--- config.mk ---
export PLATFORM = asap7
export DESIGN_NAME = pulpino_ext_mailbox
export DESIGN_NICKNAME = d
export VERILOG_FILES = /design/src/rtl/pulpino_ext_mailbox.sv
export SDC_FILE = /design/constraint.sdc
export NUM_CORES = 1
export LEC_CHECK = 0
export ABC_CLOCK_PERIOD_IN_PS = 230
export BUFFER_PORTS_ARGS = -buffer_cell BUFx2_ASAP7_75t_R
export CAP_MARGIN = 5
export CORE_ASPECT_RATIO = 0.8
export CORE_MARGIN = 1
export CORE_UTILIZATION = 50
export CORNER = TC
export CTS_CLUSTER_SIZE = 12
export DETAILED_ROUTE_END_ITERATION = 6
export PLACE_DENSITY = 0.85
export SLEW_MARGIN = 10
export SYNTH_ARGS = -nofsm -noshare
export SYNTH_HDL_FRONTEND = slang
export SYNTH_SLANG_ARGS = --single-unit
--- constraint.sdc ---
# times in ps, capacitances in fF
create_clock -name crypto_clk -period 230 [get_ports crypto_clk]
set_input_delay 23 -clock crypto_clk [delete_from_list [all_inputs] [get_ports crypto_clk]]
set_output_delay 23 -clock crypto_clk [all_outputs]
set_load 2 [all_outputs]
--- src/rtl/pulpino_ext_mailbox.sv ---
// PULPino-side endpoint of the CW305 host mailbox: synchronises host bytes into
// crypto_clk, exposes them through a 4-register APB slave and returns bytes to the host.
module pulpino_ext_mailbox #(
  parameter int pAPB_ADDR_WIDTH = 12
) (
  input  logic                       crypto_clk,
  input  logic                       reset_i,
  input  logic [7:0]                 I_ext_data,
  input  logic [7:0]                 I_ext_flags,
  output logic [7:0]                 O_pulpino_data,
  output logic [7:0]                 O_pulpino_flags,
  input  logic [pAPB_ADDR_WIDTH-1:0] PADDR,
  input  logic                       PSEL,
  input  logic                       PENABLE,
  input  logic                       PWRITE,
  input  logic [31:0]                PWDATA,
  output logic [31:0]                PRDATA,
  output logic                       PREADY,
  output logic                       PSLVERR,
  output logic                       irq_o
);

  typedef enum logic [1:0] {
    TX_IDLE  = 2'd0,
    TX_SETUP = 2'd1,
    TX_WAIT  = 2'd2
  } tx_state_t;

  localparam logic [1:0] REG_RX_DATA = 2'd0;
  localparam logic [1:0] REG_TX_DATA = 2'd1;
  localparam logic [1:0] REG_STATUS  = 2'd2;
  localparam logic [1:0] REG_CTRL    = 2'd3;

  // Synchroniser stages: toggles get a third flop so edges can be detected.
  logic [1:0] tgl_s1, tgl_s2, tgl_s3;
  logic [7:0] data_s1, data_s2;
  logic [5:0] user_s1, user_s2;

  logic       rx_valid;
  logic       rx_overrun;
  logic [7:0] rx_data;
  logic       ack_tgl;
  logic       req_tgl;
  logic       ack_ref;
  logic [7:0] tx_data;
  logic [7:0] ctrl;
  logic       irq_q;
  tx_state_t  tx_state;

  logic       access;
  logic [1:0] reg_sel;
  logic       rd_rx;
  logic       wr_tx;
  logic       wr_status;
  logic       wr_ctrl;
  logic       rx_req;
  logic       tx_busy;
  logic       unused_bits;

  // APB handshake: an access completes on any edge where PSEL & PENABLE are high;
  // PREADY is constant 1, so every access finishes in its first access cycle and
  // PRDATA/PSLVERR are valid combinationally during that cycle.
  assign access    = PSEL & PENABLE;
  assign reg_sel   = PADDR[3:2];
  assign rd_rx     = access & ~PWRITE & (reg_sel == REG_RX_DATA);
  assign wr_tx     = access &  PWRITE & (reg_sel == REG_TX_DATA);
  assign wr_status = access &  PWRITE & (reg_sel == REG_STATUS);
  assign wr_ctrl   = access &  PWRITE & (reg_sel == REG_CTRL);

  assign rx_req  = tgl_s2[0] ^ tgl_s3[0];
  assign tx_busy = (tx_state != TX_IDLE);

  assign unused_bits = ^{PADDR[pAPB_ADDR_WIDTH-1:4], PADDR[1:0], PWDATA[31:8]};

  always_ff @(posedge crypto_clk) begin
    if (reset_i) begin
      tgl_s1  <= 2'b00;
      tgl_s2  <= 2'b00;
      tgl_s3  <= 2'b00;
      data_s1 <= 8'h00;
      data_s2 <= 8'h00;
      user_s1 <= 6'h00;
      user_s2 <= 6'h00;
    end else begin
      tgl_s1  <= I_ext_flags[1:0];
      tgl_s2  <= tgl_s1;
      tgl_s3  <= tgl_s2;
      data_s1 <= I_ext_data;
      data_s2 <= data_s1;
      user_s1 <= I_ext_flags[7:2];
      user_s2 <= user_s1;
    end
  end

  // RX path. A read colliding with a new request leaves the new byte pending
  // and is not an overrun, because the old byte was just consumed.
  always_ff @(posedge crypto_clk) begin
    if (reset_i) begin
      rx_valid   <= 1'b0;
      rx_overrun <= 1'b0;
      rx_data    <= 8'h00;
      ack_tgl    <= 1'b0;
    end else begin
      if (wr_status && PWDATA[2]) begin
        rx_overrun <= 1'b0;
      end
      if (rx_req) begin
        rx_data  <= data_s2;
        rx_valid <= 1'b1;
        if (rx_valid && !rd_rx) begin
          rx_overrun <= 1'b1;
        end
      end else if (rd_rx) begin
        rx_valid <= 1'b0;
      end
      if (rd_rx && rx_valid) begin
        ack_tgl <= ~ack_tgl;
      end
    end
  end

  // TX FSM. SETUP delays the request toggle by one cycle so the data byte is
  // already stable at the host when it sees the toggle.
  always_ff @(posedge crypto_clk) begin
    if (reset_i) begin
      tx_state <= TX_IDLE;
      tx_data  <= 8'h00;
      req_tgl  <= 1'b0;
      ack_ref  <= 1'b0;
    end else begin
      case (tx_state)
        TX_IDLE: begin
          if (wr_tx) begin
            tx_data  <= PWDATA[7:0];
            tx_state <= TX_SETUP;
          end
        end
        TX_SETUP: begin
          req_tgl  <= ~req_tgl;
          ack_ref  <= tgl_s2[1];
          tx_state <= TX_WAIT;
        end
        TX_WAIT: begin
          if (tgl_s2[1] != ack_ref) begin
            tx_state <= TX_IDLE;
          end
        end
        default: tx_state <= TX_IDLE;
      endcase
    end
  end

  always_ff @(posedge crypto_clk) begin
    if (reset_i) begin
      ctrl  <= 8'h00;
      irq_q <= 1'b0;
    end else begin
      if (wr_ctrl) begin
        ctrl <= PWDATA[7:0];
      end
      irq_q <= (rx_valid & ctrl[0]) | (~tx_busy & ctrl[1]);
    end
  end

  always_comb begin
    PRDATA = 32'h0;
    if (PSEL && !PWRITE) begin
      case (reg_sel)
        REG_RX_DATA: PRDATA = {23'b0, rx_valid, rx_data};
        REG_STATUS:  PRDATA = {16'b0, user_s2, 7'b0, rx_overrun, tx_busy, rx_valid};
        REG_CTRL:    PRDATA = {24'b0, ctrl};
        default:     PRDATA = 32'h0;
      endcase
    end
  end

  assign PSLVERR         = wr_tx & tx_busy;
  assign PREADY          = 1'b1;
  assign O_pulpino_data  = tx_data;
  assign O_pulpino_flags = {ctrl[7:2], ack_tgl, req_tgl};
  assign irq_o           = irq_q;

endmodule

Word level (Yosys, flattened, before mapping) --
Cells that the tools add are included.
Word-level totals: register bits after elaboration 65, input bits 65, output and inout bits 51, word-level logic and storage cells 63
Cells by class: equality and inequality tests 8, mux-type cells 10, bitwise operators 16, reductions and logical operators 12
Operator list (number):
- 16-bit one-hot mux with 3 select lines | 1
- 16-bit 2-to-1 mux | 1
- 1-bit bitwise AND | 10
- 2-bit equality test (second input constant) | 3
- 2-bit one-hot mux with 3 select lines | 1
- 1-bit 2-to-1 mux | 5
- 2-bit by 1-bit equality test with 1-bit output (second input constant) | 2
- 1-bit logical AND | 4
- 2-bit logical NOT | 2
- 2-bit 2-to-1 mux | 2
- 2-bit inequality test (second input constant) | 2
- 1-bit NOT | 4
- 2-bit AND reduction | 2
- 2-bit nonzero test | 2
- 1-bit logical NOT | 2
- 1-bit inequality test | 1
- 1-bit OR | 1
- 1-bit XOR | 1

Longest topological paths before layout --
Gate-level depths: netlist of run 1.
depth after elaboration 7, gate-level depth with buffers 5, mapped depth without buffers 4

Least setup slack after synthesis of run 1 --
Ideal clock, no wire load.
path type register to register, from register tgl_s2[0], to register rx_data[7], library setup time 20.1 ps, arrival 178.6 ps, required time 209.9 ps, setup slack 31.3 ps, stages on the path, launching flop included 5, path buffers 1, period minus slack after synthesis 198.7 ps, path through DFFHQNx1 > XNOR2x2 > BUFx3 > NAND2x1 > OA211x2
On the way: word-level cells in the longest chain between the ends 1
RTL lines:
- start, declared | RTL line 35 | logic [1:0] tgl_s1, tgl_s2, tgl_s3;
- start signal, assigned | RTL line 86 | tgl_s2 <= tgl_s1;
- 1-bit XOR | RTL line 70 | assign rx_req = tgl_s2[0] ^ tgl_s3[0];
- end signal, assigned | RTL line 108 | rx_data <= data_s2;
- end, declared | RTL line 41 | logic [7:0] rx_data;
No other way between the ends. A chain may end at the register's enable or synchronous reset.

Worst setup path after layout of run 1 --
from register tx_state[1], to output PRDATA[1]
On the way: word-level cells in the longest chain between the ends 3
RTL lines:
- start, declared | RTL line 48 | tx_state_t tx_state;
- start signal, assigned | RTL line 126 | tx_state <= TX_IDLE;
- start signal, assigned | RTL line 135 | tx_state <= TX_SETUP;
- start signal, assigned | RTL line 141 | tx_state <= TX_WAIT;
- 2-bit nonzero test | RTL line 71 | assign tx_busy = (tx_state != TX_IDLE);
- 16-bit one-hot mux with 3 select lines | RTL line 168 | case (reg_sel)
- 16-bit 2-to-1 mux | RTL line 167 | if (PSEL && !PWRITE) begin
- end, declared | RTL line 17 | output logic [31:0] PRDATA,
No other way between the ends.

==> results.txt, run 1 <==
* Status: finished with violations
- Violated checks: setup timing
* Worst path depth: 4
- By instance count, the leading cell after synthesis is DFFHQNx1.
- For this run, the share of the core covered by cells in the final layout is 65.34%.
- DR WL/cell: 1.458 um
- In this run the core area contains 28 standard-cell rows.
- Actual slew at the worst max-slew pin: 80.49 ps
- Summed over all instances, the cell type with the most area after synthesis is DFFHQNx1.
- In this run the horizontal extent of the chip is 11.72 um.
* Vias in the first global route: 2598
* Proportion of register bits with asynchronous set or reset after synthesis: 0%
- TritonCTS built the clock tree.
* Placed instance count: ~380
- Proportion of layout cells with a drive suffix above 1: 52.54%
* Total track usage: 7.307%
- The kind of cell with the highest combined delay along the critical path is flip-flops.
- The count of cells in the finished layout, fillers not included, comes to 450.
- Vias per cell: 5.747
- In this run the cell area of the synthesized design comes to approximately 38 sq um.
- Together, buffers and inverters on the worst path number 1.
* Vias after detailed routing: 2586
- Clock-pin slew was measured on the worst setup and hold paths at 33 ps.
* Number of violations reported at the end of detailed-routing iteration 0: 44
- STA classifies the critical path endpoint as a primary output.
- Count of H-tree levels built during CTS: 3
- Area of the multi-input gates: between 10 and 15 sq um
* Min Tclk post-route: between 200 and 250 ps
- IO Count: 116
* Remaining antenna violation count: 0
- The pre-antenna-repair detailed-routing pass consisted of 3 iterations.
* Final Max Tran Viols: 0
* Final count of hold timing violations: 0
* Classification of the worst-slack hold path: primary input to register
- Net count reported at finish: 454
- On the final layout, the worst clock skew is 5.701 ps.
- Counting instances, the worst hold path has a depth of 4.
- Across the run, the number of max-cap violations was 0.
- In the routed design, unresolved DRC markers number 0.
- Data arrives at the worst endpoint at roughly 220 ps.
- At the worst endpoint, the required time is roughly 210 ps.
- Dividing total power by cell area gives a power density of 13230 mW/mm^2.
- Leakage: 0.04334 uW
* Number of instances in the synthesized netlist: 279
- Initial cell density of the core: around 52%
- Series of cell instances along the critical path: NAND2x1 -> OA211x2 -> OA21x2 -> BUFx3
* Worst-path cell with the longest stage delay: DFFHQNx1
- Yosys reg bits: 65
- For this run, the slowest stage of the critical path takes ~63 ps.
- Power Total: approximately 630 uW
* RePlAce Congestion: 0.5337
* Layout fillers: 366
- Setup repair after global routing could not meet its margin everywhere.
- The later pin in the worst-skew pair is clocked with a latency of 63 ps.
- Once routing completed, OpenROAD measured the worst setup slack at -10.94 ps.
- Number of input and output port buffers inserted: 63
- The critical path is of the register to primary output type.
* Overflow after GRT: 0
* Flip-flop cell with the highest count after synthesis: DFFHQNx1
- Measured along the y axis, the die boundary spans 9.778 um.
- Mean cell area of the mapped netlist: 0.1356 sq um
- The number of cells on the worst reg-to-reg path is 5.
* Post-route fraction of the period consumed by the critical path: 104.8%
- Critical Path Source Type: register
- Registers take 18.95 sq um.
- Total routed wirelength: 656 um
* Maximum fanout along the worst path: 2
* Fmax: a little over 4 GHz
* Final count of negative-setup-slack endpoints: 4
- Top area cells in the synthesized netlist: DFFHQNx1, OA211x2, NOR2x1, BUFx2, AND2x2
- The first global-routing pass estimated 1.068 mm of wire.
* Antenna cells: 0
- Die ar.: 114.6 sq um
- For this run, the number of Yosys warnings is 1.
- Counting distinct cell types in the post-synthesis netlist gives 31.
* Buffer depth of the longest clock path: 2
- Pin count of the biggest net entering global routing: 24
- Post-synthesis sequential area ratio: between 50% and 60%
* Growth of design area from synthesis to finish: 26.25%
- The share of synthesized area in the top cell type comes to 50.12%.
- IR analysis of the VDD net gives a maximum drop of 4.092 mV.
- The number of clock buffers added by TritonCTS is 9.
- Most frequent cells after synthesis: DFFHQNx1, BUFx2, INVx1
- Total negative slack: -30.41 ps
- The tree built by TritonCTS fans out to 65 sinks.
- Measured against its own limit, the worst slew margin works out to between 70% and 80%.
- Root Driver: BUFx2
* Std-Cell Core Area: roughly 73 sq um
* Detailed-placement wirelength estimate: 466.4 um
-- worst register-to-register path: stages (launching register included) --
cell	delay [ps]
DFFHQNx1	62
BUFx3	26
AND2x2	26
NAND3x2	30
OA21x2	32
OA21x2	21
-- stage by stage --
step	area (sq um)	hold WS (ps)	setup WS [ps]
finish	47.75	3.612	-10.94
global route	47.75	0.3284	-20.31
CTS	47.60	2.405	-10.70
detailed placement	42.34	44.63	20.88
global placement	42.34	43.70	23.05
floorplan	38.52	29.05	31.32
-- sequential cells by signal (all words and copies together), names as in the netlist --
signal	cells
tgl_s1	2
tgl_s2	2
data_s2	8
req_tgl	1
tgl_s3	1
ack_ref	1
user_s2	6
rx_valid	1
rx_data	8
user_s1	6
ack_tgl	1
irq_o	1
data_s1	8
tx_state	2
rx_overrun	1
ctrl	8
O_pulpino_data	8
-- where the power goes --
part,switching (uW),internal (uW)
combinational,37.6,41.4
sequential,7.24,346
clock,120,79.9
total,165,467
-- layout by cell type (no fill, tap or decap), types with 2 or more instances in the layout --
| cell | count |
|---|---|
| AND2x2 | 21 |
| AND3x1 | 3 |
| AND4x1 | 2 |
| AO21x1 | 6 |
| BUFx2 | 112 |
| BUFx3 | 16 |
| BUFx4f | 2 |
| DFFHQNx1 | 65 |
| INVx1 | 32 |
| INVx3 | 4 |
| NAND2x1 | 19 |
| NOR2x1 | 28 |
| OA211x2 | 22 |
| OA21x2 | 15 |
| OAI22x1 | 7 |
| OR2x2 | 3 |
| OR3x1 | 3 |
| TIELOx1 | 17 |
| XNOR2x2 | 3 |
-- area by class of cell --
class / instances / area share, %
clock buffer: 12 / 2.290
sequential: 65 / 39.69
inverter: 33 / 3.053
clock inverter: 4 / 0.6107
multi-input combinational: 142 / 30.32
tap: 56 / 3.420
timing repair buffer: 120 / 18.96
tie: 18 / 1.649
-- per-layer routing --
layer / up-vias / routed length (um) / global-route usage (%)
M4: 55 / 91 / 5.874
M7: - / 0 / 0
M2: 1318 / 227 / 13.57
M3: 144 / 297 / 13.51
M5: 0 / 39 / 3.249
M6: 0 / 0 / 0
M1: 1069 / - / -
-- worst paths after layout --
| path | from | to | slack [ps] |
|---|---|---|---|
| worst max-delay path | tx_state[1]$_SDFFE_PP0P_ | PRDATA[1] | -11 |
| worst min-delay path | reset_i | rx_overrun$_SDFF_PP0_ | 4 |
| worst min register to register | data_s1[1]$_SDFF_PP0_ | data_s2[1]$_SDFF_PP0_ | 42 |
| worst max register to register | tx_state[1]$_SDFFE_PP0P_ | O_pulpino_data[7]$_SDFFE_PP0P_ | 20 |
-- what timing repair did --
item                                    in CTS  in global routing
hold buffers                                44                  0
endpoints found under the setup margin       4                  4
gates resized for setup                      4                  1
pin swaps                                    9                  0
hold endpoints to repair                    35                  0
setup buffers                                7                  1
-- cell families after synthesis --
group	share of synthesized area [%]
XOR/XNOR	1.696
AND/OR/NAND/NOR	21.05
AO/OA/AOI/OAI	15.54
buffers and inverters	11.37
flip-flops	50.12
other	0.2313
Note: power is estimated with default switching activity, not from simulation.
==> inputs of run 2 (changes only) <==
--- a/config.mk
+++ b/config.mk
@@ -6,15 +6,15 @@
 export NUM_CORES = 1
 export LEC_CHECK = 0
 export ABC_CLOCK_PERIOD_IN_PS = 230
-export BUFFER_PORTS_ARGS = -buffer_cell BUFx2_ASAP7_75t_R
 export CAP_MARGIN = 5
 export CORE_ASPECT_RATIO = 0.8
 export CORE_MARGIN = 1
-export CORE_UTILIZATION = 50
+export CORE_UTILIZATION = 55
 export CORNER = TC
 export CTS_CLUSTER_SIZE = 12
 export DETAILED_ROUTE_END_ITERATION = 6
-export PLACE_DENSITY = 0.85
+export DONT_BUFFER_PORTS = 1
+export PLACE_DENSITY = 0.77
 export SLEW_MARGIN = 10
 export SYNTH_ARGS = -nofsm -noshare
 export SYNTH_HDL_FRONTEND = slang
==> run 2 against run 1 <==
Against the previous run:
- first-iteration DRC count grew 89%
- highest routed layer unchanged
- total power grew 19%
- the flow now finishes without violations
- clock skew is essentially flat
- final area shrank 2.0%
- critical endpoint unchanged
==> results.txt, run 2 (same netlist as run 1, synthesis figures left out) <==
- At the later pin of the worst-skew pair, clock insertion delay measures 62 ps.
- Fraction of the core area covered by cells at the end of the flow: 69.50%
* Wire length on M4: 89 um
- The internal portion of the total power is 583.5 uW.
- Status: completed
- The congestion estimate from routability-driven global placement came to 0.4992.
* Buffer depth of the longest clock path: 2
- Summed over all layers, the global routing overflow is 0.
- Actual slew at the worst max-slew pin: 115.7 ps
- Vias per cell: a little under 6
- Count of maximum capacitance violations: 0
- Number of input and output port buffers inserted: 0
* Headroom to the max-slew limit: 63.84%
- Layout fillers: between 300 and 400
- Global routing used under 10% of the available tracks.
* Die ar.: 106.1 sq um
* Classification of the worst-slack hold path: primary input to register
- The core region is 67.32 sq um.
- Width of the die: 11.27 um
- The floorplan has 27 rows.
- Of the total power, the share spent switching nets is around 23%.
- The multi-input combinational cells in the finished layout cover a total of 14.48 sq um.
* Final count of hold timing violations: 0
* M2 layer wirelength in the final routing: 232 um
- The final critical path takes up 98.06% of the cycle.
- After layout, the design draws a total of 754.3 uW.
- Summing all placed instances gives a cell area of between 30 and 40 sq um.
* Height of the chip: 9.417 um
- The net count of the finished layout is 429.
* WP data required: 207 ps
- Clock buffers created by TritonCTS: 9
- Total routed wirelength: ~670 um
- Before antenna repair, the detailed router went through 3 iterations.
- After clock tree synthesis, the clock-pin slew on the worst setup and hold paths is 35 ps.
- Entering global routing, the biggest net connects 26 pins.
* Vias after detailed routing: roughly 2.5k
- Initial cell density of the core: 56.18%
- The largest single stage delay on the critical path is 62 ps.
* Wire length of the first global-routing pass: 1.054 mm
- Sequential cells account for 46.8% of the total power.
* CTS sink cnt: 65
- Proportion of power drawn by the clock network: 43.4%
* Final Cell Area: 46.79 sq um
- Relative to the synthesized area, the layout overhead comes to 23.71%.
- DRC violation count after routing: 0
* Switching pwr: 170.7 uW
* Worst Path Arrival: 203 ps
* Most frequent standard cell in the layout excluding fill and tap cells: BUFx2
- Count of H-tree levels built during CTS: 3
- Vias in the first global route: 2413
* Maximum fanout along the worst path: 3
* Remaining antenna violation count: 0
* Final count of negative-setup-slack endpoints: 0
- TritonCTS built the clock tree.
- Detailed-placement wirelength estimate: 434.7 um
- The critical path goes through NAND2x1 -> OA211x2 -> OA21x2.
- Fmax: 4.434 GHz
- In this run the clock root is driven by a BUFx2.
- The slowest stage of the critical path belongs to the cell DFFHQNx1.
- The top cell types in the final layout, fill and taps aside, are BUFx2, DFFHQNx1, INVx1, NOR2x1, OA211x2.
- Crit end category: primary output
- Combinational power share: 9.8%
* Sequential cell area in the final layout: 18.95 sq um
- Min Tclk post-route: 225.5 ps
* Critical Path Source Type: register
- The count of pins over their slew limit came to 0.
- After the first detailed-routing iteration, the DRC count stood at 83.
* Final cell count without fillers: approximately 420
- For the final database, setup skew stands at 5.743 ps.
- Counting tap cells, the placed design contains a total of about 310 instances.
- Power per cell area: 16120 mW/mm^2
- After detailed routing, the average wire length per cell comes to 1.579 um.
* Critical path start-end classification: register to primary output
- Summed over all cells, the static leakage comes to 0.04171 uW.
* Critical path buffer and inverter count: 0
- Grouping stages by cell kind, the critical path spends the most delay in flip-flops.
* FF-to-FF setup slack: 17 ps
* Maximum resistive drop on vdd: 4.732 mV
- M3 Wirelength: 311 um
- In this run the count of I/O pins placed on the die edge is ~120.
* Antenna cells: 0
- Setup repair after global routing could not meet its margin everywhere.
- In the final timing run, aggregate negative setup slack is 0 ps.
- Proportion of layout cells with a drive suffix above 1: 49.59%
==> run 2: cell types whose count changed in the layout (fill, tap and decap cells not counted), sizes merged <==
cell,previous run,this run
BUF,132,109
INV,37,35
==> run 2: per-layer routing <==
layer	vias up	share of wire, %	GRT usage, %
M2	1270	35	14.82
M5	0	5.1	3.174
M1	1019	-	-
M3	160	47	15.50
M4	52	13	5.803
M6	0	0	0
M7	-	0	0
==> run 2: tightest hold or removal path: stages <==
cell and delay (ps):
NOR2x1 9, AND3x1 24, BUFx2 21, OAI21x1 9
==> run 2: worst paths after layout <==
check,endpoint,start,depth (start not counted)
max reg2reg,O_pulpino_data[5]$_SDFFE_PP0P_,tx_state[1]$_SDFFE_PP0P_,6
min,rx_overrun$_SDFF_PP0_,PADDR[2],4
max,PRDATA[1],tx_state[1]$_SDFFE_PP0P_,3
min reg2reg,tgl_s2[0]$_SDFF_PP0_,tgl_s1[0]$_SDFF_PP0_,1
==> run 2: per-stage QoR <==
stage | hold slack (ps) | setup slack [ps]
after floorplan | 29.05 | 31.32
after global placement | 21.02 | 35.92
after detailed placement | 21.22 | 34.05
after CTS | 0.7399 | -5.313
after global routing | 1.115 | -3.830
final | 5.231 | 4.463
==> run 2: layout make-up <==
class                      count  area share (%)
multi-input combinational    142           30.94
tap                           54           3.366
tie                           18           1.683
clock inverter                 2          0.4051
inverter                      33           3.147
clock buffer                  14           4.892
sequential                    65           40.51
timing repair buffer          95           15.05
==> run 2: repair_timing <==
| action | CTS | global route |
|---|---|---|
| pin swaps | 2 | 5 |
| hold endpoints to repair | 53 | 6 |
| endpoints found under the setup margin | 2 | 3 |
| cloned | 0 | 0 |
| hold buffers | 81 | 6 |
| gates resized for setup | 0 | 1 |
| setup buffers | 3 | 3 |
==> run 2: power groups by stage <==
stage	Combinational [uW]	Sequential (uW)	Clock [uW]
5_1_grt	77.9	353	340
6_report	74.2	353	327
2_1_floorplan	53.8	367	0
3_5_place_dp	45.3	368	0
3_3_place_gp	44.8	368	0
4_1_cts	71.2	353	330
